This design was run with modified .lib files in place of the original ASAP7 PDK's. Gate delays, capacitances and power were changed (see the excerpt below), so these are not the results of the original ASAP7. The PDK's .lef, .gds and wire RC files are unchanged.

**config.mk**
```make
export PLATFORM = asap7
export DESIGN_NAME = sram_test_sequencer
export DESIGN_NICKNAME = d
export VERILOG_FILES = /design/src/rtl/sram_test_pkg.sv /design/src/rtl/sram_test_checker.sv /design/src/rtl/sram_test_sequencer.sv
export SDC_FILE = /design/constraint.sdc
export NUM_CORES = 1
export LEC_CHECK = 0
export BUFFER_PORTS_ARGS = -buffer_cell BUFx2_ASAP7_75t_R
export CORE_MARGIN = 1
export CORE_UTILIZATION = 30
export CORNER = TC
export CTS_BUF_LIST = BUFx2_ASAP7_75t_R
export CTS_CLUSTER_DIAMETER = 50
export CTS_CLUSTER_SIZE = 24
export DETAILED_ROUTE_END_ITERATION = 8
export PLACE_DENSITY = 0.47
export SYNTH_ARGS = -nofsm -noshare
export SYNTH_HDL_FRONTEND = slang
export SYNTH_SLANG_ARGS = --single-unit
export TC_NLDM_LIB_FILES = /design/modified/asap7sc7p5t_AO_RVT_TT_nldm_211120.lib /design/modified/asap7sc7p5t_INVBUF_RVT_TT_nldm_220122.lib /design/modified/asap7sc7p5t_OA_RVT_TT_nldm_211120.lib /design/modified/asap7sc7p5t_SIMPLE_RVT_TT_nldm_211120.lib /design/modified/asap7sc7p5t_SEQ_RVT_TT_nldm_220123.lib
```
**constraint.sdc**
```tcl
# times in ps, capacitances in fF
create_clock -name clk -period 430 [get_ports clk]
set_clock_uncertainty 20 [all_clocks]
set_input_delay 21.5 -clock clk [delete_from_list [all_inputs] [get_ports clk]]
set_output_delay 21.5 -clock clk [all_outputs]
set_load 1 [all_outputs]
```
**src/rtl/sram_test_pkg.sv**
```systemverilog
// Shared types and helpers for the SRAM write/read-back test sequencer.
// The pattern mixes the low two address bytes with the latched seed.
package sram_test_pkg;

    localparam int DEF_ADDR_W = 19;
    localparam int DEF_DATA_W = 8;

    typedef enum logic [2:0] {
        IDLE    = 3'd0,
        WR_REQ  = 3'd1,
        WR_WAIT = 3'd2,
        RD_REQ  = 3'd3,
        RD_WAIT = 3'd4,
        GAP     = 3'd5,
        DONE    = 3'd6
    } state_t;

    function automatic logic [7:0] pat(input logic [15:0] a, input logic [7:0] seed);
        return a[7:0] ^ a[15:8] ^ seed;
    endfunction

endpackage

```
**src/rtl/sram_test_checker.sv**
```systemverilog
// Read-back comparator: counts mismatches (saturating) and remembers the
// address of the first one. Cleared at the start of every run.
module sram_test_checker
    import sram_test_pkg::*;
#(
    parameter int ADDR_W = DEF_ADDR_W,
    parameter int DATA_W = DEF_DATA_W
) (
    input  logic              clk,
    input  logic              reset,
    input  logic              clear,
    input  logic              check,
    input  logic [DATA_W-1:0] actual,
    input  logic [DATA_W-1:0] expected,
    input  logic [ADDR_W-1:0] addr,
    output logic [15:0]       err_count,
    output logic [ADDR_W-1:0] first_err_addr,
    output logic              first_err_valid
);

    always_ff @(posedge clk) begin
        if (reset || clear) begin
            err_count       <= '0;
            first_err_addr  <= '0;
            first_err_valid <= 1'b0;
        end else if (check && (actual != expected)) begin
            if (err_count != 16'hFFFF) begin
                err_count <= err_count + 16'd1;
            end
            if (!first_err_valid) begin
                first_err_addr  <= addr;
                first_err_valid <= 1'b1;
            end
        end
    end

endmodule

```
**src/rtl/sram_test_sequencer.sv**
```systemverilog
// Drives the SRAM controller request port: writes a seeded pattern over
// 0..LAST_ADDR, reads it back, and reports errors and timeouts.
//
// state   | meaning
// IDLE    | no run since reset; waiting for go
// WR_REQ  | waiting for busy low, then pulses a write request
// WR_WAIT | waiting for writing_finished_signal (timed)
// RD_REQ  | waiting for busy low, then pulses a read request
// RD_WAIT | waiting for data_ready_signal (timed), compares read data
// GAP     | one idle cycle between operations; advances the address
// DONE    | run complete; results held until go or reset
module sram_test_sequencer
    import sram_test_pkg::*;
#(
    parameter int                ADDR_W    = DEF_ADDR_W,
    parameter int                DATA_W    = DEF_DATA_W,
    parameter logic [ADDR_W-1:0] LAST_ADDR = {ADDR_W{1'b1}},
    parameter int                TIMEOUT   = 63
) (
    input  logic              clk,
    input  logic              reset,
    input  logic              go,
    input  logic [DATA_W-1:0] seed,
    output logic              start_operation,
    output logic              rw,
    output logic [ADDR_W-1:0] address,
    output logic [DATA_W-1:0] data_f2s,
    input  logic [DATA_W-1:0] data_s2f,
    input  logic              data_ready_signal,
    input  logic              writing_finished_signal,
    input  logic              busy_signal,
    output logic              active,
    output logic              done,
    output logic              pass,
    output logic [15:0]       err_count,
    output logic [ADDR_W-1:0] first_err_addr,
    output logic              first_err_valid,
    output logic              timeout_err
);

    localparam int              TO_W    = $clog2(TIMEOUT + 1);
    localparam logic [TO_W-1:0] TO_LAST = TO_W'(TIMEOUT - 1);

    state_t            state, state_nxt;
    logic [ADDR_W-1:0] addr_cnt;
    logic [ADDR_W-1:0] addr_hold;
    logic [DATA_W-1:0] data_hold;
    logic [DATA_W-1:0] seed_q;
    logic [TO_W-1:0]   to_cnt;
    logic              rd_phase;
    logic              start_run;
    logic              issue;
    logic              to_expire;
    logic              req_st;
    logic              wait_st;
    logic              check;
    logic [15:0]       addr_lo;
    logic [DATA_W-1:0] pat_cur;

    always_ff @(posedge clk) begin
        if (reset) begin
            state <= IDLE;
        end else begin
            state <= state_nxt;
        end
    end

    always_comb begin
        state_nxt = state;
        start_run = 1'b0;
        issue     = 1'b0;
        to_expire = 1'b0;
        case (state)
            IDLE, DONE: begin
                if (go) begin
                    start_run = 1'b1;
                    state_nxt = WR_REQ;
                end
            end
            WR_REQ: begin
                if (!busy_signal) begin
                    issue     = 1'b1;
                    state_nxt = WR_WAIT;
                end
            end
            WR_WAIT: begin
                if (writing_finished_signal) begin
                    state_nxt = GAP;
                end else if (to_cnt == TO_LAST) begin
                    to_expire = 1'b1;
                    state_nxt = DONE;
                end
            end
            RD_REQ: begin
                if (!busy_signal) begin
                    issue     = 1'b1;
                    state_nxt = RD_WAIT;
                end
            end
            RD_WAIT: begin
                if (data_ready_signal) begin
                    state_nxt = GAP;
                end else if (to_cnt == TO_LAST) begin
                    to_expire = 1'b1;
                    state_nxt = DONE;
                end
            end
            GAP: begin
                if (addr_cnt == LAST_ADDR) begin
                    state_nxt = rd_phase ? DONE : RD_REQ;
                end else begin
                    state_nxt = rd_phase ? RD_REQ : WR_REQ;
                end
            end
            default: state_nxt = IDLE;
        endcase
    end

    always_comb begin
        req_st  = (state == WR_REQ) || (state == RD_REQ);
        wait_st = (state == WR_WAIT) || (state == RD_WAIT);
        addr_lo = 16'(addr_cnt);
        pat_cur = DATA_W'(pat(addr_lo, 8'(seed_q)));
        check   = (state == RD_WAIT) && data_ready_signal;
    end

    always_ff @(posedge clk) begin
        if (reset) begin
            addr_cnt    <= '0;
            addr_hold   <= '0;
            data_hold   <= '0;
            seed_q      <= '0;
            to_cnt      <= '0;
            rd_phase    <= 1'b0;
            timeout_err <= 1'b0;
        end else begin
            addr_hold <= address;
            data_hold <= data_f2s;
            if (start_run) begin
                seed_q      <= seed;
                addr_cnt    <= '0;
                rd_phase    <= 1'b0;
                timeout_err <= 1'b0;
                to_cnt      <= '0;
            end else if (issue) begin
                to_cnt <= '0;
            end else if (wait_st) begin
                to_cnt <= to_cnt + 1'b1;
            end
            if (to_expire) begin
                timeout_err <= 1'b1;
            end
            // The address only moves in GAP; it stays on LAST_ADDR after the final read.
            if (state == GAP) begin
                if (addr_cnt == LAST_ADDR) begin
                    if (!rd_phase) begin
                        addr_cnt <= '0;
                        rd_phase <= 1'b1;
                    end
                end else begin
                    addr_cnt <= addr_cnt + 1'b1;
                end
            end
        end
    end

    // Request fields track the counter only in *_REQ and are frozen otherwise.
    always_comb begin
        start_operation = req_st && !busy_signal;
        rw              = (state == RD_REQ);
        address         = req_st ? addr_cnt : addr_hold;
        data_f2s        = req_st ? pat_cur : data_hold;
        active          = (state != IDLE) && (state != DONE);
        done            = (state == DONE);
        pass            = done && (err_count == 16'd0) && !timeout_err;
    end

    sram_test_checker #(
        .ADDR_W (ADDR_W),
        .DATA_W (DATA_W)
    ) u_checker (
        .clk             (clk),
        .reset           (reset),
        .clear           (start_run),
        .check           (check),
        .actual          (data_s2f),
        .expected        (pat_cur),
        .addr            (addr_cnt),
        .err_count       (err_count),
        .first_err_addr  (first_err_addr),
        .first_err_valid (first_err_valid)
    );

endmodule
```
**asap7_excerpts/config.mk**
```make
# Excerpt of asap7/config.mk
# The design's config.mk overrides what is set with ?=.
export DONT_USE_CELLS          = *x1p*_ASAP7* *xp*_ASAP7*
export DONT_USE_CELLS          += SDF* ICG*
export IO_PLACER_H             ?= M4
export IO_PLACER_V             ?= M5
export MIN_ROUTING_LAYER       ?= M2
export MIN_CLK_ROUTING_LAYER   ?= M4
export MAX_ROUTING_LAYER       ?= M7
```
**asap7_excerpts/tech.lef**
```lef
# Excerpt of asap7/lef/asap7_tech_1x_201209.lef
LAYER M1
  TYPE ROUTING ;
  DIRECTION VERTICAL ;
  PITCH 0.036 ;
  WIDTH 0.018 ;
END M1
LAYER M2
  TYPE ROUTING ;
  DIRECTION HORIZONTAL ;
  WIDTH 0.018 ;
  PITCH 0.045 0.036 ;
END M2
LAYER M3
  TYPE ROUTING ;
  DIRECTION VERTICAL ;
  PITCH 0.036 ;
  WIDTH 0.018 ;
END M3
LAYER M4
  TYPE ROUTING ;
  DIRECTION HORIZONTAL ;
  PITCH 0.048 ;
  WIDTH 0.024 ;
END M4
LAYER M5
  TYPE ROUTING ;
  DIRECTION VERTICAL ;
  PITCH 0.048 ;
  WIDTH 0.024 ;
END M5
LAYER M6
  TYPE ROUTING ;
  DIRECTION HORIZONTAL ;
  PITCH 0.064 ;
  WIDTH 0.032 ;
END M6
LAYER M7
  TYPE ROUTING ;
  DIRECTION VERTICAL ;
  PITCH 0.064 ;
  WIDTH 0.032 ;
  TYPE ROUTING ;
  DIRECTION VERTICAL ;
END M7
# Excerpt of asap7/lef/asap7sc7p5t_28_R_1x_220121a.lef
SITE asap7sc7p5t
  CLASS CORE ;
  SIZE 0.054 BY 0.270 ;
END asap7sc7p5t
```
**asap7_excerpts/setRC.tcl**
```tcl
# Excerpt of asap7/setRC.tcl
# kohm/um and fF/um, for estimates until the routed wires are extracted.
set_layer_rc -layer M2 -resistance 4.62311E-02 -capacitance 1.84542E-01
set_layer_rc -layer M3 -resistance 3.63251E-02 -capacitance 1.53955E-01
set_layer_rc -layer M4 -resistance 2.03083E-02 -capacitance 1.89434E-01
set_layer_rc -layer M5 -resistance 1.93005E-02 -capacitance 1.71593E-01
set_layer_rc -layer M6 -resistance 1.18619E-02 -capacitance 1.76146E-01
set_layer_rc -layer M7 -resistance 1.25311E-02 -capacitance 1.47030E-01
set_wire_rc -signal -resistance 3.23151E-02 -capacitance 1.73323E-01
set_wire_rc -clock -resistance 5.13971E-02 -capacitance 1.44549E-01
```
**asap7_excerpts/modified/cells.lib**
```liberty
/* Modified .lib (not the original ASAP7 values) */
/* Excerpt of the modified library that the flow read. Cells: for some kinds of gate, the type with
   the most total area after synthesis (run 1). Some cells of the worst setup path after layout (run
   1) are included. Delay tables are given for some arcs of that path, cut to the rows and columns
   near its slews and loads. Of an arc's conditions, only those that set its delay on the path are
   kept. Further tables are examples, with their first few index points only. All files have the
   units and conditions of the first. Other cells, attributes and tables are omitted. */
/* /design/modified/asap7sc7p5t_AO_RVT_TT_nldm_211120.lib (modified) */
library (asap7sc7p5t_AO_RVT_TT_nldm_211120) {
  delay_model : table_lookup;
  capacitive_load_unit (1,ff);
  leakage_power_unit : "1pW";
  time_unit : "1ps";
  voltage_unit : "1V";
  nom_voltage : 0.7;
  lu_table_template (delay_template_7x7_x1) {
    variable_1 : input_net_transition;
    variable_2 : total_output_net_capacitance;
  }
  cell (AO21x1_ASAP7_75t_R) {
    area : 0.08748;
    leakage_power () {
      value : 120.12;
    }
    pin (Y) {
      direction : output;
      function : "(A1 * A2) + (B)";
      timing () {
        related_pin : "A1";
        timing_sense : positive_unate;
        timing_type : combinational;
        cell_rise (delay_template_7x7_x1) {
          index_1 ("5, 10, 20");
          index_2 ("0.72, 1.44, 2.88");
          values ( \
            "11.7799, 14.092, 18.2934", \
            "12.5627, 14.8737, 19.0711", \
            "14.0005, 16.3139, 20.5199" \
          );
        }
      }
    }
    pin (A1) {
      direction : input;
      capacitance : 0.366977;
    }
    pin (A2) {
      direction : input;
      capacitance : 0.376213;
    }
    pin (B) {
      direction : input;
      capacitance : 0.376686;
    }
  }
}
/* /design/modified/asap7sc7p5t_INVBUF_RVT_TT_nldm_220122.lib (modified) */
library (asap7sc7p5t_INVBUF_RVT_TT_nldm_211120) {
  lu_table_template (delay_template_7x7_x1) {
    variable_1 : input_net_transition;
    variable_2 : total_output_net_capacitance;
  }
  power_lut_template (power_template_7x7_x1) {
    variable_1 : input_transition_time;
    variable_2 : total_output_net_capacitance;
  }
  cell (BUFx2_ASAP7_75t_R) {
    area : 0.0729;
    leakage_power () {
      value : 128.24;
    }
    pin (Y) {
      direction : output;
      function : "A";
      internal_power () {
        related_pin : "A";
        rise_power (power_template_7x7_x1) {
          index_1 ("5, 10");
          index_2 ("1.44, 2.88");
          values ( \
            "0.323255, 0.338713", \
            "0.316475, 0.33065" \
          );
        }
      }
    }
    pin (A) {
      direction : input;
      capacitance : 0.379338;
    }
  }
  cell (BUFx6f_ASAP7_75t_R) {
    area : 0.1458;
    pin (Y) {
      direction : output;
      function : "A";
      timing () {
        related_pin : "A";
        timing_sense : positive_unate;
        timing_type : combinational;
        cell_rise (delay_template_7x7_x1) {
          index_1 ("40, 80, 160");
          index_2 ("11.52, 23.04");
          values ( \
            "25.1826, 31.5659", \
            "30.773, 37.1646", \
            "38.3088, 44.7217" \
          );
        }
      }
    }
    pin (A) {
      direction : input;
      capacitance : 0.854038;
    }
  }
  cell (INVx1_ASAP7_75t_R) {
    area : 0.04374;
    leakage_power () {
      value : 49.1124;
    }
    pin (Y) {
      direction : output;
      function : "!A";
      timing () {
        related_pin : "A";
        timing_sense : negative_unate;
        timing_type : combinational;
        cell_fall (delay_template_7x7_x1) {
          index_1 ("20, 40, 80");
          index_2 ("5.76, 11.52");
          values ( \
            "17.7261, 29.6954", \
            "22.4314, 34.3392", \
            "30.1712, 43.5432" \
          );
        }
      }
    }
    pin (A) {
      direction : input;
      capacitance : 0.440149;
    }
  }
}
/* /design/modified/asap7sc7p5t_OA_RVT_TT_nldm_211120.lib (modified) */
library (asap7sc7p5t_OA_RVT_TT_nldm_211120) {
  lu_table_template (delay_template_7x7_x1) {
    variable_1 : input_net_transition;
    variable_2 : total_output_net_capacitance;
  }
  power_lut_template (power_template_7x7_x1) {
    variable_1 : input_transition_time;
    variable_2 : total_output_net_capacitance;
  }
  cell (OA211x2_ASAP7_75t_R) {
    area : 0.11664;
    leakage_power () {
      value : 256.683;
    }
    pin (Y) {
      direction : output;
      function : "(A1 * B * C) + (A2 * B * C)";
      internal_power () {
        related_pin : "C";
        when : "(!A1 * A2 * B)";
        rise_power (power_template_7x7_x1) {
          index_1 ("5, 10, 20");
          index_2 ("1.44, 2.88, 5.76");
          values ( \
            "0.22259, 0.229902, 0.239243", \
            "0.220259, 0.227735, 0.237718", \
            "0.218598, 0.225501, 0.234884" \
          );
        }
      }
    }
    pin (A1) {
      direction : input;
      capacitance : 0.37095;
    }
    pin (A2) {
      direction : input;
      capacitance : 0.39285;
    }
    pin (B) {
      direction : input;
      capacitance : 0.299297;
    }
    pin (C) {
      direction : input;
      capacitance : 0.307385;
    }
  }
  cell (OA21x2_ASAP7_75t_R) {
    area : 0.10206;
    pin (Y) {
      direction : output;
      function : "(A1 * B) + (A2 * B)";
      timing () {
        related_pin : "B";
        timing_sense : positive_unate;
        timing_type : combinational;
        when : "(A1 * !A2)";
        cell_fall (delay_template_7x7_x1) {
          index_1 ("5, 10, 20");
          index_2 ("1.44, 2.88, 5.76");
          values ( \
            "12.5126, 14.7235, 18.5373", \
            "13.8455, 16.0543, 19.8673", \
            "16.5076, 18.7164, 22.5442" \
          );
        }
      }
    }
    pin (A1) {
      direction : input;
      capacitance : 0.42156;
    }
    pin (A2) {
      direction : input;
      capacitance : 0.444517;
    }
    pin (B) {
      direction : input;
      capacitance : 0.435217;
    }
  }
}
/* /design/modified/asap7sc7p5t_SIMPLE_RVT_TT_nldm_211120.lib (modified) */
library (asap7sc7p5t_SIMPLE_RVT_TT_nldm_211120) {
  lu_table_template (delay_template_7x7_x1) {
    variable_1 : input_net_transition;
    variable_2 : total_output_net_capacitance;
  }
  cell (AND2x2_ASAP7_75t_R) {
    area : 0.08748;
    leakage_power () {
      value : 127.318;
    }
    pin (Y) {
      direction : output;
      function : "(A * B)";
      timing () {
        related_pin : "A";
        timing_sense : positive_unate;
        timing_type : combinational;
        cell_rise (delay_template_7x7_x1) {
          index_1 ("5, 10");
          index_2 ("1.44, 2.88");
          values ( \
            "15.6973, 18.5918", \
            "16.6758, 19.5616" \
          );
        }
      }
    }
    pin (A) {
      direction : input;
      capacitance : 0.468826;
    }
    pin (B) {
      direction : input;
      capacitance : 0.510532;
    }
  }
  cell (NAND2x1_ASAP7_75t_R) {
    area : 0.08748;
    leakage_power () {
      value : 114.957;
    }
    pin (Y) {
      direction : output;
      function : "(!A) + (!B)";
      timing () {
        related_pin : "A";
        timing_sense : negative_unate;
        timing_type : combinational;
        cell_rise (delay_template_7x7_x1) {
          index_1 ("10, 20, 40, 80");
          index_2 ("11.52, 23.04");
          values ( \
            "51.9024, 94.5828", \
            "55.3508, 97.9988", \
            "62.3188, 105.228", \
            "76.7293, 119.098" \
          );
        }
      }
    }
    pin (A) {
      direction : input;
      capacitance : 0.70303;
    }
    pin (B) {
      direction : input;
      capacitance : 0.703135;
    }
  }
  cell (NOR2x1_ASAP7_75t_R) {
    area : 0.08748;
    leakage_power () {
      value : 80.4215;
    }
    pin (Y) {
      direction : output;
      function : "(!A * !B)";
      timing () {
        related_pin : "A";
        timing_sense : negative_unate;
        timing_type : combinational;
        cell_rise (delay_template_7x7_x1) {
          index_1 ("5, 10");
          index_2 ("0.72, 1.44");
          values ( \
            "6.2674, 8.16202", \
            "7.28277, 9.19235" \
          );
        }
      }
    }
    pin (A) {
      direction : input;
      capacitance : 0.89121;
    }
    pin (B) {
      direction : input;
      capacitance : 0.90529;
    }
  }
  cell (OR3x1_ASAP7_75t_R) {
    area : 0.08748;
    leakage_power () {
      value : 152.131;
    }
    pin (Y) {
      direction : output;
      function : "(A) + (B) + (C)";
      timing () {
        related_pin : "A";
        timing_sense : positive_unate;
        timing_type : combinational;
        cell_rise (delay_template_7x7_x1) {
          index_1 ("5, 10, 20");
          index_2 ("0.72, 1.44, 2.88");
          values ( \
            "9.31329, 11.4555, 15.5265", \
            "10.4863, 12.6244, 16.7019", \
            "12.4988, 14.6421, 18.724" \
          );
        }
      }
    }
    pin (A) {
      direction : input;
      capacitance : 0.467292;
    }
    pin (B) {
      direction : input;
      capacitance : 0.436919;
    }
    pin (C) {
      direction : input;
      capacitance : 0.437145;
    }
  }
  cell (XNOR2x2_ASAP7_75t_R) {
    area : 0.16038;
    leakage_power () {
      value : 312.229;
    }
    pin (Y) {
      direction : output;
      function : "(A * B) + (!A * !B)";
      timing () {
        related_pin : "A";
        timing_sense : positive_unate;
        timing_type : combinational;
        when : "B";
        cell_rise (delay_template_7x7_x1) {
          index_1 ("5, 10, 20");
          index_2 ("1.44, 2.88, 5.76");
          values ( \
            "15.4174, 18.0193, 22.4877", \
            "16.2303, 18.8319, 23.3011", \
            "17.8131, 20.4061, 24.8586" \
          );
        }
      }
    }
    pin (A) {
      direction : input;
      capacitance : 0.729491;
    }
    pin (B) {
      direction : input;
      capacitance : 0.705261;
    }
  }
}
/* /design/modified/asap7sc7p5t_SEQ_RVT_TT_nldm_220123.lib (modified) */
library (asap7sc7p5t_SEQ_RVT_TT_nldm_220123) {
  lu_table_template (delay_template_7x7) {
    variable_1 : input_net_transition;
    variable_2 : total_output_net_capacitance;
  }
  power_lut_template (passive_power_template_7x1) {
    variable_1 : input_transition_time;
  }
  cell (DFFHQNx1_ASAP7_75t_R) {
    area : 0.2916;
    leakage_power () {
      value : 215.953;
    }
    pin (QN) {
      direction : output;
      function : "IQN";
      timing () {
        related_pin : "CLK";
        timing_sense : non_unate;
        timing_type : rising_edge;
        cell_rise (delay_template_7x7) {
          index_1 ("20, 40");
          index_2 ("5.76, 11.52");
          values ( \
            "63.1747, 82.3187", \
            "67.5523, 86.7073" \
          );
        }
      }
    }
    pin (CLK) {
      direction : input;
      capacitance : 0.379789;
      internal_power () {
        when : "(!D * !QN)";
        fall_power (passive_power_template_7x1) {
          index_1 ("5, 10, 20");
          values ( \
            "0.855017, 0.849903, 0.841114" \
          );
        }
      }
    }
    pin (D) {
      direction : input;
      capacitance : 0.447058;
    }
    ff (IQN,IQNN) {
      clocked_on : "CLK";
      next_state : "!D";
    }
  }
}
```
Results with the modified .lib:
### Word level (Yosys, flattened, before mapping)

Cells that the tools add are included.
Widths: inputs -> output; s select.

| cells by class | value |
|---|---|
| shift-type cells | 0 |
| magnitude comparators | 0 |
| add/sub/neg operators | 3 |
| div/mod/pow operators | 0 |
| equality and inequality tests | 14 |
| bitwise operators | 3 |
| reductions and logical operators | 21 |
| muxes and demuxes | 30 |
| $mul | 0 |

Operator list:

| operator | count |
|---|---|
| $mux 19 | 5 |
| $mux 3 | 8 |
| $add 19x1->19 const B | 1 |
| $eq 19x19->1 const B | 1 |
| $pmux 3 s6 | 1 |
| $add 16x1->16 const B | 1 |
| $logic_not 16->1 | 1 |
| $ne 16x16->1 const B | 1 |
| $xor 8x8->8 | 2 |
| $mux 1 | 13 |
| $eq 3x3->1 const B | 3 |
| $mux 8 | 1 |
| $ne 8x8->1 | 1 |
| $add 6x1->6 const B | 1 |
| $eq 3x2->1 const B | 2 |
| $eq 6x6->1 const B | 1 |
| $logic_and 1x1->1 | 6 |
| $ne 2x2->1 const B | 3 |
| $reduce_and 2->1 | 2 |
| $reduce_or 2->1 | 2 |
| $eq 3x1->1 const B | 1 |
| $logic_not 3->1 | 1 |
| $logic_or 1x1->1 | 3 |
| $ne 3x3->1 const B | 1 |
| 8 further kinds | 9 |

| word-level totals | value |
|---|---|
| flip-flop bits (word level) | 101 |
| memories kept | 0 |
| output and inout bits | 69 |
| latch bits | 0 |
| memory bits (writable) | 0 |
| bits in read-only memories | 0 |

### Logic depth before layout (Yosys ltp)

Gate-level depths: netlist (run 1).

| logic depth | value |
|---|---|
| word-level depth | 7 |
| gate-level depth with buffers | 9 |
| depth with buffers taken out | 6 |

### Cells and area by module

From an unflattened synthesis (run 1), not the netlist that was laid out.

| second synthesis, totals | value |
|---|---|
| cell total of the unflattened synthesis | 650 |
| area total of the unflattened synthesis | 81.284 um^2 |

Modules (own cells, without submodules):

| module | cells each | instances | area each (um^2) |
|---|---|---|---|
| sram_test_sequencer | 421 | 1 | 52.838 |
| sram_test_checker | 229 | 1 | 28.446 |

### Least setup slack after synthesis (run 1)

No wires, ideal clock.

| timing path | value |
|---|---|
| path kind | register -> register |
| start | register addr_cnt[9] |
| end | register addr_cnt[10] |
| clock period less this slack | 282.5 ps |
| stages on the path, launching flop included | 10 |
| data arrival time | 254.7 ps |
| path slack | 147.5 ps |
| data required time | 402.2 ps |
| library setup time | 7.8 ps |
| cell sequence | DFFHQNx1 -> BUFx6f -> OR4x1 -> OR5x1 -> OR4x1 -> OR5x1 -> NAND2x2 -> BUFx6f -> OA211x2 -> BUFx6f |

| between the ends | value |
|---|---|
| longest elaborated chain between the ends | 3 |

RTL lines:

| item | RTL line | text |
|---|---|---|
| start, declared | sram_test_sequencer.sv:45 | `logic [ADDR_W-1:0] addr_cnt;` |
| start signal, assigned | sram_test_sequencer.sv:161 | `addr_cnt <= addr_cnt + 1'b1;` |
| $add 19x1->19 / $eq 19x19->1 (equally long branches) | sram_test_sequencer.sv:161, sram_test_sequencer.sv:155 |  |
| $mux 19 (*) | sram_test_sequencer.sv:155 | `if (addr_cnt == LAST_ADDR) begin` |
| $mux 19 (*) | sram_test_sequencer.sv:154 | `if (state == GAP) begin` |

Mark *: on every way between the ends. The rest lies on a longest branch, timed or not.
A chain may end at the register's enable or synchronous reset.

### Final worst setup path (run 1)

| timing path | value |
|---|---|
| start | register state[0] |
| end | output port address[18] |

| between the ends | value |
|---|---|
| longest elaborated chain between the ends | 3 |

RTL lines:

| item | RTL line | text |
|---|---|---|
| start, declared | sram_test_sequencer.sv:44 | `state_t state, state_nxt;` |
| start signal, assigned | sram_test_sequencer.sv:64 | `state <= state_nxt;` |
| $eq 3x1->1 / $eq 3x2->1 (equally long branches) | sram_test_sequencer.sv:120 | `req_st = (state == WR_REQ) \|\| (state == RD_REQ);` |
| $logic_or 1x1->1 (*) | sram_test_sequencer.sv:120 |  |
| $mux 19 (*) | sram_test_sequencer.sv:171 | `address = req_st ? addr_cnt : addr_hold;` |
| end, declared | sram_test_sequencer.sv:26 | `output logic [ADDR_W-1:0] address,` |

Marked as above.

### Cells and area after synthesis (run 1), for the excerpt's cell types

Cells by type:

| library cell | count | total area (um^2) |
|---|---|---|
| DFFHQNx1 | 101 | 29.452 |
| BUFx2 | 99 | 7.217 |
| OA211x2 | 45 | 5.249 |
| NAND2x1 | 47 | 4.112 |
| XNOR2x2 | 24 | 3.849 |
| AND2x2 | 41 | 3.587 |
| OA21x2 | 32 | 3.266 |
| INVx1 | 69 | 3.018 |
| AO21x1 | 34 | 2.974 |
| BUFx6f | 12 | 1.750 |
| OR3x1 | 16 | 1.400 |
| NOR2x1 | 9 | 0.787 |
| types not in the excerpt (20) | 136 | 15.294 |
| all cells | 665 | 81.954 |

### Slew, load and delay along the final worst setup path (run 1)

Loads are pin plus wire capacitance. Wire resistance can move a delay away from a plain table lookup.

| launch | value |
|---|---|
| path kind | register -> output |
| launch clock arrival | 51.5 ps |

Arcs:

| library cell | arc | edge in and out | input wire delay (ps) | input slew (ps) | fanout | load capacitance (fF) | cell delay (ps) |
|---|---|---|---|---|---|---|---|
| DFFHQNx1 | CLK->QN | rise->rise | 0.0 | 35.3 | 9 | 6.09 | 67.2 |
| INVx1 | A->Y | rise->fall | 0.8 | 53.0 | 9 | 6.02 | 25.2 |
| NAND2x1 | A->Y | fall->rise | 0.6 | 33.2 | 13 | 13.14 | 63.9 |
| BUFx6f | A->Y | rise->rise | 3.2 | 122.5 | 32 | 21.93 | 39.2 |
| NAND2x1 | B->Y | rise->fall | 3.9 | 34.9 | 1 | 0.50 | 10.4 |
| OA21x2 | B->Y | fall->fall | 0.0 | 11.6 | 2 | 1.37 | 14.1 |
| BUFx2 | A->Y | fall->fall | 0.1 | 8.4 | 1 | 1.14 | 15.2 |

| end of the path | value |
|---|---|
| data arrival time | 295.4 ps |
| data required time | 388.5 ps |
| path slack | 93.1 ps |

Results with the modified .lib:
==> run_results.csv, run 1 <==
group,metric,value,unit
status,status,"completed",
timing,fin_crit,337,ps
grt,use_m4,1.52,%
timing,hold_viol,0,
grt,gr-usage-all-layers,6.27,%
power_and_ir_drop,powerDensity,14900,mW/mm2
grt,grt_max_degree,55,
setup_path,cp_max_fo,32,
synthesis,ys_seq_area_share,35.9,%
grt,use_m3,11.9,%
flow_run,max_cap_viol_count,0,
grt,grt-ovfl-total,0,
grt,gr-max-usage-layer,"M2",
routing,postRouteAntennaNets,0,
synthesis,synthTopCellsByArea,"DFFHQNx1 36%, BUFx2 8.8%, OA211x2 6.4%",
die,dieArea,343,um2
hold_path,worstHoldStart,"data_ready_signal",
cts,root_buffer,"BUFx2",
routing,drt_iter0_drc,118,
cells_and_area,drive_gt1_share,45.8,%
die,die_w,18.5,um
synthesis,yosysTopAreaCell,"DFFHQNx1",
grt,grt_pass1_wl,2750,um
cells_and_area,area_delta_synth_final,5.98,%
synthesis,synth_ff_type,"DFFHQNx1",
setup_path,r2r_cells,7,
synthesis,syn_inst,665,
cts,insertion_delay,52,ps
synthesis,ys_async_sr_fraction,0,%
timing,max_clock_freq,2970,MHz
cts,h-tree-depth,3,
timing,finalSetupViolations,0,
synthesis,syn_avg_cell_area,0.123,um2
die,core_area,267,um2
routing,drtPass1Iterations,4,
power_and_ir_drop,fin_total_pwr,1300,uW
setup_path,r2r_start,"addr_cnt[13]$_SDFF_PP0_",
setup_path,setup.worst_path.end_class,"output port",
hold_path,min_path_type,"input port to flop",
cts,cts_setup_buffers,0,
synthesis,syn-cell-area,82.0,um2
synthesis,synth_top_area_share,35.9,%
cts,cts.path.max_buffers,2,
placed_design,port_buffers,90,
placed_design,dp_hpwl,1310,um
synthesis,yosys_warnings,1,
synthesis,syn_nets,687,
setup_path,worstPathRequired,389,ps
routing,via_per_inst,6.75,
setup_path,crit_type,"flop to output port",
cts,post_cts_resized,0,
routing,avgRoutedWirePerCell,2.16,um
cts,cts_hold_buf,38,
synthesis,ys_types,32,
routing,drc,0,
hold_path,hold_depth,5,
die,start_util,30.7,%
setup_path,rrSetupSlack,108,ps
timing,post-route-period-util,78.4,%
timing,report.final.slew_viol_count,0,
grt,first_global_vias,5286,
routing,via_count,5502,
synthesis,ys_ff_latch,101,
cts,cts_buffers,9,
timing,finalSetupTns,0,ps
timing,rsz0062_at_grt,"no",
setup_path,cp.arrival,295,ps
cells_and_area,fillers,1300,
routing,postRouteWirelength,1760,um
cells_and_area,num_antenna_cells,0,
cts,clk_pin_slew,35,ps
power_and_ir_drop,ir_drop,0.00509,V
timing,worst_pin_slew,194,ps
timing,maxSlewHeadroom,39.3,%
cts,cts.sinks,101,
cells_and_area,nets,713,
placed_design,place_congestion,0.521,
cts,tritoncts,"done",
power_and_ir_drop,p_leak,0.0894,uW
setup_path,crit_path_start_kind,"flop",
setup_path,rr_endpoint,"u_checker.err_count[1]$_SDFFE_PP0P_",
die,ios,91,
grt,gr-usage-m2,15.0,%
die,die_height,18.5,um
die,num_rows,60,
hold_path,holdPathEnd,"u_checker.err_count[4]$_SDFFE_PP0P_",
==> through the flow <==
step | cell area, um2 | hold slack (ps) | setup slack [ps] | utilization [%] | std cells
finish | 86.9 | 5.05 | 93.1 | 32.6 | 815
detailed placement | 82.8 | 17.0 | 106 | 31.0 | 761
global placement | 82.8 | 17.1 | 112 | 31.0 | 761
global route | 86.9 | 0.319 | 71.0 | 32.6 | 815
CTS | 86.8 | 2.32 | 87.0 | 32.5 | 814
floorplan | 82.0 | -3.15 | 148 | - | 665
==> placed cells by master (no fill, tap or decap), types with 2 or more instances in the layout <==
cell      Yosys  routed
OA21x2       32      32
AND3x1       30      30
AO221x1       2       2
XNOR2x2      24      24
NAND2x2       2       2
OR5x1         5       5
AND2x2       41      41
NOR2x1        9       9
NAND2x1      47      47
OA211x2      45      45
OAI22x1       2       2
OR4x1        13      13
INVx1        69      69
AND5x1        7       7
OR2x2        13      13
OAI21x1      19      19
AOI21x1       8       8
BUFx2        99     140
BUFx3         6       2
AO21x1       34      34
XOR2x2       10      10
OR3x1        16      16
AND4x1       10      10
AO31x2        3       3
DFFHQNx1    101     101
==> cell usage after synthesis, types with 2 or more instances <==
library cell  number
OA21x2            32
AO21x1            34
AOI21x1            8
DFFHQNx1         101
BUFx2             99
NAND2x1           47
BUFx3              6
AND4x1            10
BUFx6f            12
OR2x2             13
NOR2x1             9
XNOR2x2           24
AO221x1            2
NAND2x2            2
AND5x1             7
OAI22x1            2
OR5x1              5
AO31x2             3
INVx1             69
OA211x2           45
XOR2x2            10
AND2x2            41
OR4x1             13
OR3x1             16
AND3x1            30
OAI21x1           19
==> area by class of cell <==
class	count	area [um2]	share of cell area (%)
clock buffers	11	0.802	0.923
repair buffers	132	9.72	11.2
well taps	120	3.50	4.03
inverters	69	3.02	3.47
flip-flops and latches	101	29.5	33.9
multi-input cells	378	40.0	46.0
clock inverters	4	0.365	0.420
==> report_power, final <==
part / switching [uW] / internal, uW / leakage, uW / total (uW)
combinational: 192 / 390 / 0.0673 / 582
clock: 80.7 / 55.2 / 0.00112 / 136
sequential: 26.4 / 553 / 0.0210 / 580
total: 299 / 999 / 0.0894 / 1300
==> worst max-delay path, cell delays in order, from the launching register on <==
cell	delay, ps
DFFHQNx1	67
INVx1	25
NAND2x1	64
BUFx6f	39
NAND2x1	10
OA21x2	14
BUFx2	15
==> how the worst max path moves through the flow <==
| stage | from | end | cells past startpoint |
|---|---|---|---|
| 6_report | state[0]$_SDFFE_PP0P_ | address[18] | 6 |
| 5_1_grt | state[0]$_SDFFE_PP0P_ | address[7] | 6 |
| 3_3_place_gp | addr_cnt[13]$_SDFF_PP0_ | u_checker.first_err_addr[2]$_SDFFE_PP0P_ | 7 |
| 2_1_floorplan | addr_cnt[9]$_SDFF_PP0_ | addr_cnt[10]$_SDFF_PP0_ | 9 |
| 4_1_cts | state[0]$_SDFFE_PP0P_ | address[6] | 6 |
| 3_5_place_dp | addr_cnt[13]$_SDFF_PP0_ | u_checker.first_err_addr[2]$_SDFFE_PP0P_ | 7 |
==> flip-flops by register name (all words and copies together), names as in the netlist, 3 cells and up <==
name	count
u_checker.err_count	16
u_checker.first_err_addr	19
data_hold	8
seed_q	8
addr_cnt	19
state	3
to_cnt	6
addr_hold	19
==> per-layer routing <==
| metal | vias to the layer above | wire [um] |
|---|---|---|
| M1 | 2205 | - |
| M2 | 2997 | 765 |
| M3 | 236 | 834 |
| M4 | 64 | 90 |
| M5 | 0 | 69 |
| M6 | 0 | 0 |
| M7 | - | 0 |
==> cells by family (layout without fill, tap and decap cells) <==
| logic type | count (synthesis) | count (layout) | synth area share (%) |
|---|---|---|---|
| simple gates | 194 | 194 | 21.8 |
| buf+inv | 186 | 216 | 15.3 |
| compound gates | 150 | 150 | 20.4 |
| flops | 101 | 101 | 35.9 |
| xor+xnor | 34 | 34 | 6.65 |
Note: power is estimated with default switching activity, not from simulation.
==> run 2, diff against run 1 <==
==> constraint.sdc (replaced) <==
# times in ps, capacitances in fF
create_clock -name clk -period 320 [get_ports clk]
set_clock_uncertainty 20 [all_clocks]
set_input_delay 16 -clock clk [delete_from_list [all_inputs] [get_ports clk]]
set_output_delay 16 -clock clk [all_outputs]
set_load 1 [all_outputs]
Results with the modified .lib:
==> run 2 against run 1 <==
Net effect: total power is 36% higher; critical path depth is 1 higher; clock-buffer cell count shrank 2; clock power rose by 43%; flip-flop and latch count stayed put; critical endpoint is now u_checker.err_count[12]$_SDFFE_PP0P_; largest cell class unchanged.
==> run_results.csv, run 2 (synthesis results as in run 1) <==
group,metric,value,unit
status,status,"completed",
cts,cts.path.max_buffers,2,
routing,drt_iter0_drc,130,
setup_path,cp.arrival,331,ps
cells_and_area,utilization,33.4,%
setup_path,slowest_delay,63,ps
cells_and_area,final_area,89.2,um2
timing,fin_crit,307,ps
timing,maxSlewHeadroom,68.1,%
cts,tritoncts,"done",
routing,wl_m4,99,um
die,num_rows,60,
timing,report.final.slew_viol_count,0,
cts,insertion_delay,55,ps
die,die_height,18.5,um
routing,route.m3.wl,851,um
cells_and_area,top_regs,"addr_cnt x19, addr_hold x19, u_checker.first_err_addr x19",
die,dieArea,343,um2
setup_path,critPathBufInv,1,
timing,rsz0062_at_grt,"no",
setup_path,worstPathCellList,"XNOR2x2 > AO33x2 > OR4x1 > OR5x1 > BUFx3 > NAND2x1 > AND3x1",
grt,grt_max_degree,38,
routing,avgRoutedWirePerCell,2.14,um
grt,grt-ovfl-total,0,
die,ios,91,
setup_path,critPathSlowestCell,"DFFHQNx1",
setup_path,setup.worst_path.end_class,"flop",
setup_path,cp_top_family,"simple AND/OR/NAND/NOR gates",
power_and_ir_drop,ir_drop,0.00672,V
cells_and_area,fillers,1300,
timing,post-route-period-util,95.9,%
placed_design,place_congestion,0.538,
cts,root_buffer,"BUFx2",
power_and_ir_drop,powerDensity,19800,mW/mm2
power_and_ir_drop,switching_power,415,uW
die,die_w,18.5,um
power_and_ir_drop,p_leak,0.0925,uW
power_and_ir_drop,p_sw_share,23.5,%
cells_and_area,num_antenna_cells,0,
die,core_area,267,um2
routing,postRouteWirelength,1800,um
grt,gr-usage-all-layers,6.37,%
die,start_util,30.7,%
hold_path,min_path_type,"input port to flop",
setup_path,cp_max_fo,34,
placed_design,place_area,83.8,um2
timing,hold_viol,0,
placed_design,dp_hpwl,1330,um
routing,postRouteAntennaNets,0,
flow_run,max_cap_viol_count,0,
timing,finalSetupTns,0,ps
placed_design,port_buffers,90,
power_and_ir_drop,fin_total_pwr,1770,uW
cells_and_area,nets,737,
grt,first_global_vias,5285,
power_and_ir_drop,seqPwrFrac,44.0,%
setup_path,worstPathRequired,344,ps
routing,via_per_inst,6.75,
power_and_ir_drop,power.internal,1350,uW
cells_and_area,final_common_cell,"BUFx2",
cells_and_area,drive_gt1_share,47.8,%
setup_path,crit_path_start_kind,"flop",
power_and_ir_drop,combPwrFrac,45.0,%
routing,drtPass1Iterations,3,
cts,clk_pin_slew,37,ps
routing,wl_m2,778,um
routing,drc,0,
cells_and_area,mostFrequentLayoutCells,"151 x BUFx2, 101 x DFFHQNx1, 69 x INVx1, 46 x NAND2x1, 45 x OA211x2",
power_and_ir_drop,clock_power_share,11.0,%
setup_path,crit_type,"flop to flop",
routing,via_count,5670,
timing,worst_pin_slew,102,ps
timing,max_clock_freq,3260,MHz
timing,finalSetupViolations,0,
cts,cts_setup_buffers,0,
grt,grt_pass1_wl,2790,um
cts,h-tree-depth,3,
timing,fin_hold_ws,8.99,ps
cells_and_area,area_delta_synth_final,8.86,%
cts,cts_buffers,9,
cts,cts.sinks,101,
==> run 2: final timing paths <==
path	from	endpoint	slack [ps]	cells after the start
max	addr_cnt[1]$_SDFF_PP0_	u_checker.err_count[12]$_SDFFE_PP0P_	13	7
min	reset	state[2]$_SDFFE_PP0P_	9	7
max reg2reg	addr_cnt[1]$_SDFF_PP0_	u_checker.err_count[12]$_SDFFE_PP0P_	13	7
min reg2reg	rd_phase$_SDFF_PP0_	rd_phase$_SDFF_PP0_	21	1
==> run 2: power groups by stage <==
stage | sequential (uW) | combinational, uW | clock [uW]
2_1_floorplan | 792 | 717 | 0
3_3_place_gp | 807 | 755 | 0
3_5_place_dp | 807 | 756 | 0
4_1_cts | 779 | 801 | 198
5_1_grt | 783 | 835 | 209
6_report | 779 | 795 | 194
==> run 2: final cells by class <==
class / instances / area, um2 / share of cell area [%]
multi-input cells: 378 / 40.1 / 44.9
flip-flops and latches: 101 / 29.5 / 33.0
repair buffers: 156 / 11.6 / 13.0
well taps: 120 / 3.50 / 3.92
inverters: 69 / 3.02 / 3.38
clock inverters: 7 / 0.904 / 1.01
clock buffers: 9 / 0.656 / 0.735
==> run 2: per-stage QoR <==
stage               worst slack (ps)  std cells
floorplan                       37.5        665
global placement                29.0        772
detailed placement              21.6        772
CTS                             12.6        839
global route                    10.9        840
finish                          13.1        840
==> run 2: timing repair <==
action | 4_1_cts | 5_1_grt
hold endpoints to repair | 39 | 1
setup endpoints to repair | 0 | 24
hold buffers | 51 | 1
resized for setup | 0 | 1
==> run 2: worst register-to-register path: stages (launching register included) <==
cell and delay, ps:
DFFHQNx1 63, XNOR2x2 31, AO33x2 25, OR4x1 25, OR5x1 39, BUFx3 33
NAND2x1 40, AND3x1 21
==> run 2: routing by layer <==
layer	vias up	part of all wire (%)	GRT usage [%]
M4	70	5.5	1.63
M5	0	3.7	2.16
M3	228	47	12.4
M1	2254	-	-
M2	3118	43	15.0
M7	-	0	0
M6	0	0	0
==> run 3, diff against run 2 <==
--- a/config.mk
+++ b/config.mk
@@ -7,13 +7,14 @@
 export LEC_CHECK = 0
 export BUFFER_PORTS_ARGS = -buffer_cell BUFx2_ASAP7_75t_R
 export CORE_MARGIN = 1
-export CORE_UTILIZATION = 30
+export CORE_UTILIZATION = 58
 export CORNER = TC
 export CTS_BUF_LIST = BUFx2_ASAP7_75t_R
 export CTS_CLUSTER_DIAMETER = 50
 export CTS_CLUSTER_SIZE = 24
 export DETAILED_ROUTE_END_ITERATION = 8
-export PLACE_DENSITY = 0.47
+export PLACE_DENSITY = 0.8
+export SLEW_MARGIN = 10
 export SYNTH_ARGS = -nofsm -noshare
 export SYNTH_HDL_FRONTEND = slang
 export SYNTH_SLANG_ARGS = --single-unit
Results with the modified .lib:
==> run 3 against run 2 <==
Net effect: sequential power hardly changed; flip-flop and latch count stayed put; total power is 1.0% lower; worst setup slack better by 8.8 ps; clock-buffer cell count stayed put; clock power is 8% lower; hold slack worse by 7.3 ps.
==> run_results.csv, run 3 (synthesis results as in run 1) <==
group,metric,value,unit
timing,post-route-period-util,93.2,%
placed_design,dp_hpwl,1130,um
routing,avgRoutedWirePerCell,1.94,um
routing,drtPass1Iterations,4,
power_and_ir_drop,power.internal,1350,uW
timing,worst_pin_slew,105,ps
power_and_ir_drop,p_leak,0.0919,uW
die,start_util,59.7,%
power_and_ir_drop,clock_power_share,10.2,%
routing,postRouteAntennaNets,0,
timing,maxSlewHeadroom,67.2,%
die,dieArea,193,um2
cells_and_area,top_regs,"addr_cnt x19, addr_hold x19, u_checker.first_err_addr x19",
setup_path,critPathBufInv,1,
cells_and_area,fillers,709,
cells_and_area,multiInputGateArea,40.1,um2
routing,via_count,5686,
setup_path,slowest_delay,67,ps
timing,fin_hold_ws,1.68,ps
cts,cts.sinks,101,
cells_and_area,drive_gt1_share,47.5,%
cts,h-tree-depth,3,
placed_design,place_congestion,0.575,
grt,grt-ovfl-total,0,
timing,max_clock_freq,3350,MHz
die,die_w,13.9,um
timing,fin_crit,298,ps
cells_and_area,mostFrequentLayoutCells,"148 x BUFx2, 101 x DFFHQNx1, 69 x INVx1, 46 x NAND2x1, 45 x OA211x2",
power_and_ir_drop,seqPwrFrac,44.6,%
setup_path,r2r_cells,5,
setup_path,crit_type,"flop to flop",
cells_and_area,regArea,29.5,um2
setup_path,worstPathCellList,"INVx1 > AND3x1 > AND3x1 > NAND2x2 > OA211x2",
power_and_ir_drop,ir_drop,0.00593,V
timing,report.final.slew_viol_count,0,
power_and_ir_drop,combPwrFrac,45.2,%
placed_design,port_buffers,90,
hold_path,worstHoldStart,"go",
hold_path,holdPathEnd,"timeout_err$_SDFFE_PP0P_",
power_and_ir_drop,powerDensity,19900,mW/mm2
setup_path,critPathSlowestCell,"DFFHQNx1",
setup_path,cp_top_family,"simple AND/OR/NAND/NOR gates",
cts,cts.path.max_buffers,2,
setup_path,rr_endpoint,"u_checker.first_err_addr[4]$_SDFFE_PP0P_",
setup_path,crit_path_start_kind,"flop",
cts,cts_setup_buffers,0,
hold_path,min_path_type,"input port to flop",
cells_and_area,area_delta_synth_final,7.13,%
setup_path,cp.arrival,327,ps
setup_path,r2r_start,"state[2]$_SDFFE_PP0P_",
timing,finalSetupViolations,0,
flow_run,max_cap_viol_count,0,
die,die_height,13.9,um
grt,gr-usage-all-layers,9.90,%
hold_path,hold_depth,5,
cts,clk_pin_slew,36,ps
cts,insertion_delay,51,ps
power_and_ir_drop,switching_power,402,uW
cts,root_buffer,"BUFx2",
cells_and_area,num_antenna_cells,0,
routing,drt_iter0_drc,138,
setup_path,cp_max_fo,20,
grt,grt_pass1_wl,2530,um
timing,rsz0062_at_grt,"no",
timing,finalSetupTns,0,ps
cts,cts_buffers,9,
setup_path,worstPathRequired,349,ps
cts,tritoncts,"done",
die,core_area,137,um2
routing,via_per_inst,7.09,
setup_path,rrSetupSlack,22,ps
die,ios,91,
cells_and_area,final_common_cell,"BUFx2",
cells_and_area,nets,733,
routing,drc,0,
power_and_ir_drop,p_sw_share,23.0,%
status,status,"completed",
grt,grt_max_degree,55,
die,num_rows,43,
timing,hold_viol,0,
routing,postRouteWirelength,1560,um
setup_path,setup.worst_path.end_class,"flop",
setup_path,critPathMostFrequentCell,"AND3x1",
grt,first_global_vias,5389,
==> run 3: changes by cell type in the layout (fill, tap and decap cells not counted) <==
cell	change
INVx3	+2
INVx2	+1
INVx6	-2
BUFx3	-1
INVx4	-1
BUFx2	-3
==> run 3: how the worst max path moves through the flow <==
stage,start,end,slack (ps),cells after the start
5_1_grt,state[0]$_SDFFE_PP0P_,address[5],11,6
2_1_floorplan,addr_cnt[9]$_SDFF_PP0_,addr_cnt[10]$_SDFF_PP0_,38,9
6_report,state[2]$_SDFFE_PP0P_,u_checker.first_err_addr[4]$_SDFFE_PP0P_,22,5
3_5_place_dp,addr_cnt[1]$_SDFF_PP0_,u_checker.err_count[1]$_SDFFE_PP0P_,26,7
4_1_cts,state[0]$_SDFFE_PP0P_,address[5],8,6
3_3_place_gp,addr_cnt[1]$_SDFF_PP0_,u_checker.err_count[1]$_SDFFE_PP0P_,33,7
==> run 3: worst reg2reg max path, stage delays in order (launching register included) <==
cell and delay [ps]:
DFFHQNx1 67, INVx1 24, AND3x1 38, AND3x1 61, NAND2x2 48, OA211x2 39
==> run 3: timing repair <==
action | CTS | global route
setup endpoints to repair | 0 | 21
hold buffers | 42 | 7
resized for setup | 0 | 1
hold endpoints to repair | 29 | 7
==> run 3: layer usage <==
metal | wire [um] | global-route usage (%)
M7 | 0 | 0
M5 | 39 | 2.14
M3 | 768 | 20.3
M2 | 595 | 21.9
M6 | 1 | 0
M4 | 153 | 3.73
==> run 3: layout make-up <==
type                       count  area share (%)
clock buffer                   9           0.747
clock inverter                 7           0.897
inverter                      69            3.44
multi-input combinational    378            45.6
sequential                   101            33.5
tap                           86            2.86
timing repair buffer         152            12.9
==> run 3: stage by stage <==
stage | setup slack, ps | util, % | instances | area, um2 | power (uW)
floorplan | 37.5 | - | 665 | 82.0 | 1510
global placement | 33.1 | 60.3 | 737 | 82.7 | 1550
detailed placement | 26.5 | 60.3 | 737 | 82.7 | 1560
CTS | 7.92 | 63.5 | 795 | 87.2 | 1750
global route | 11.4 | 63.9 | 802 | 87.8 | 1800
finish | 21.9 | 63.9 | 802 | 87.8 | 1750
==> run 3: power groups by stage <==
stage,Combinational (uW),Clock (uW),Sequential (uW)
2_1_floorplan,717,0,792
3_3_place_gp,743,0,806
3_5_place_dp,750,0,806
4_1_cts,790,179,780
5_1_grt,826,189,784
6_report,792,178,780
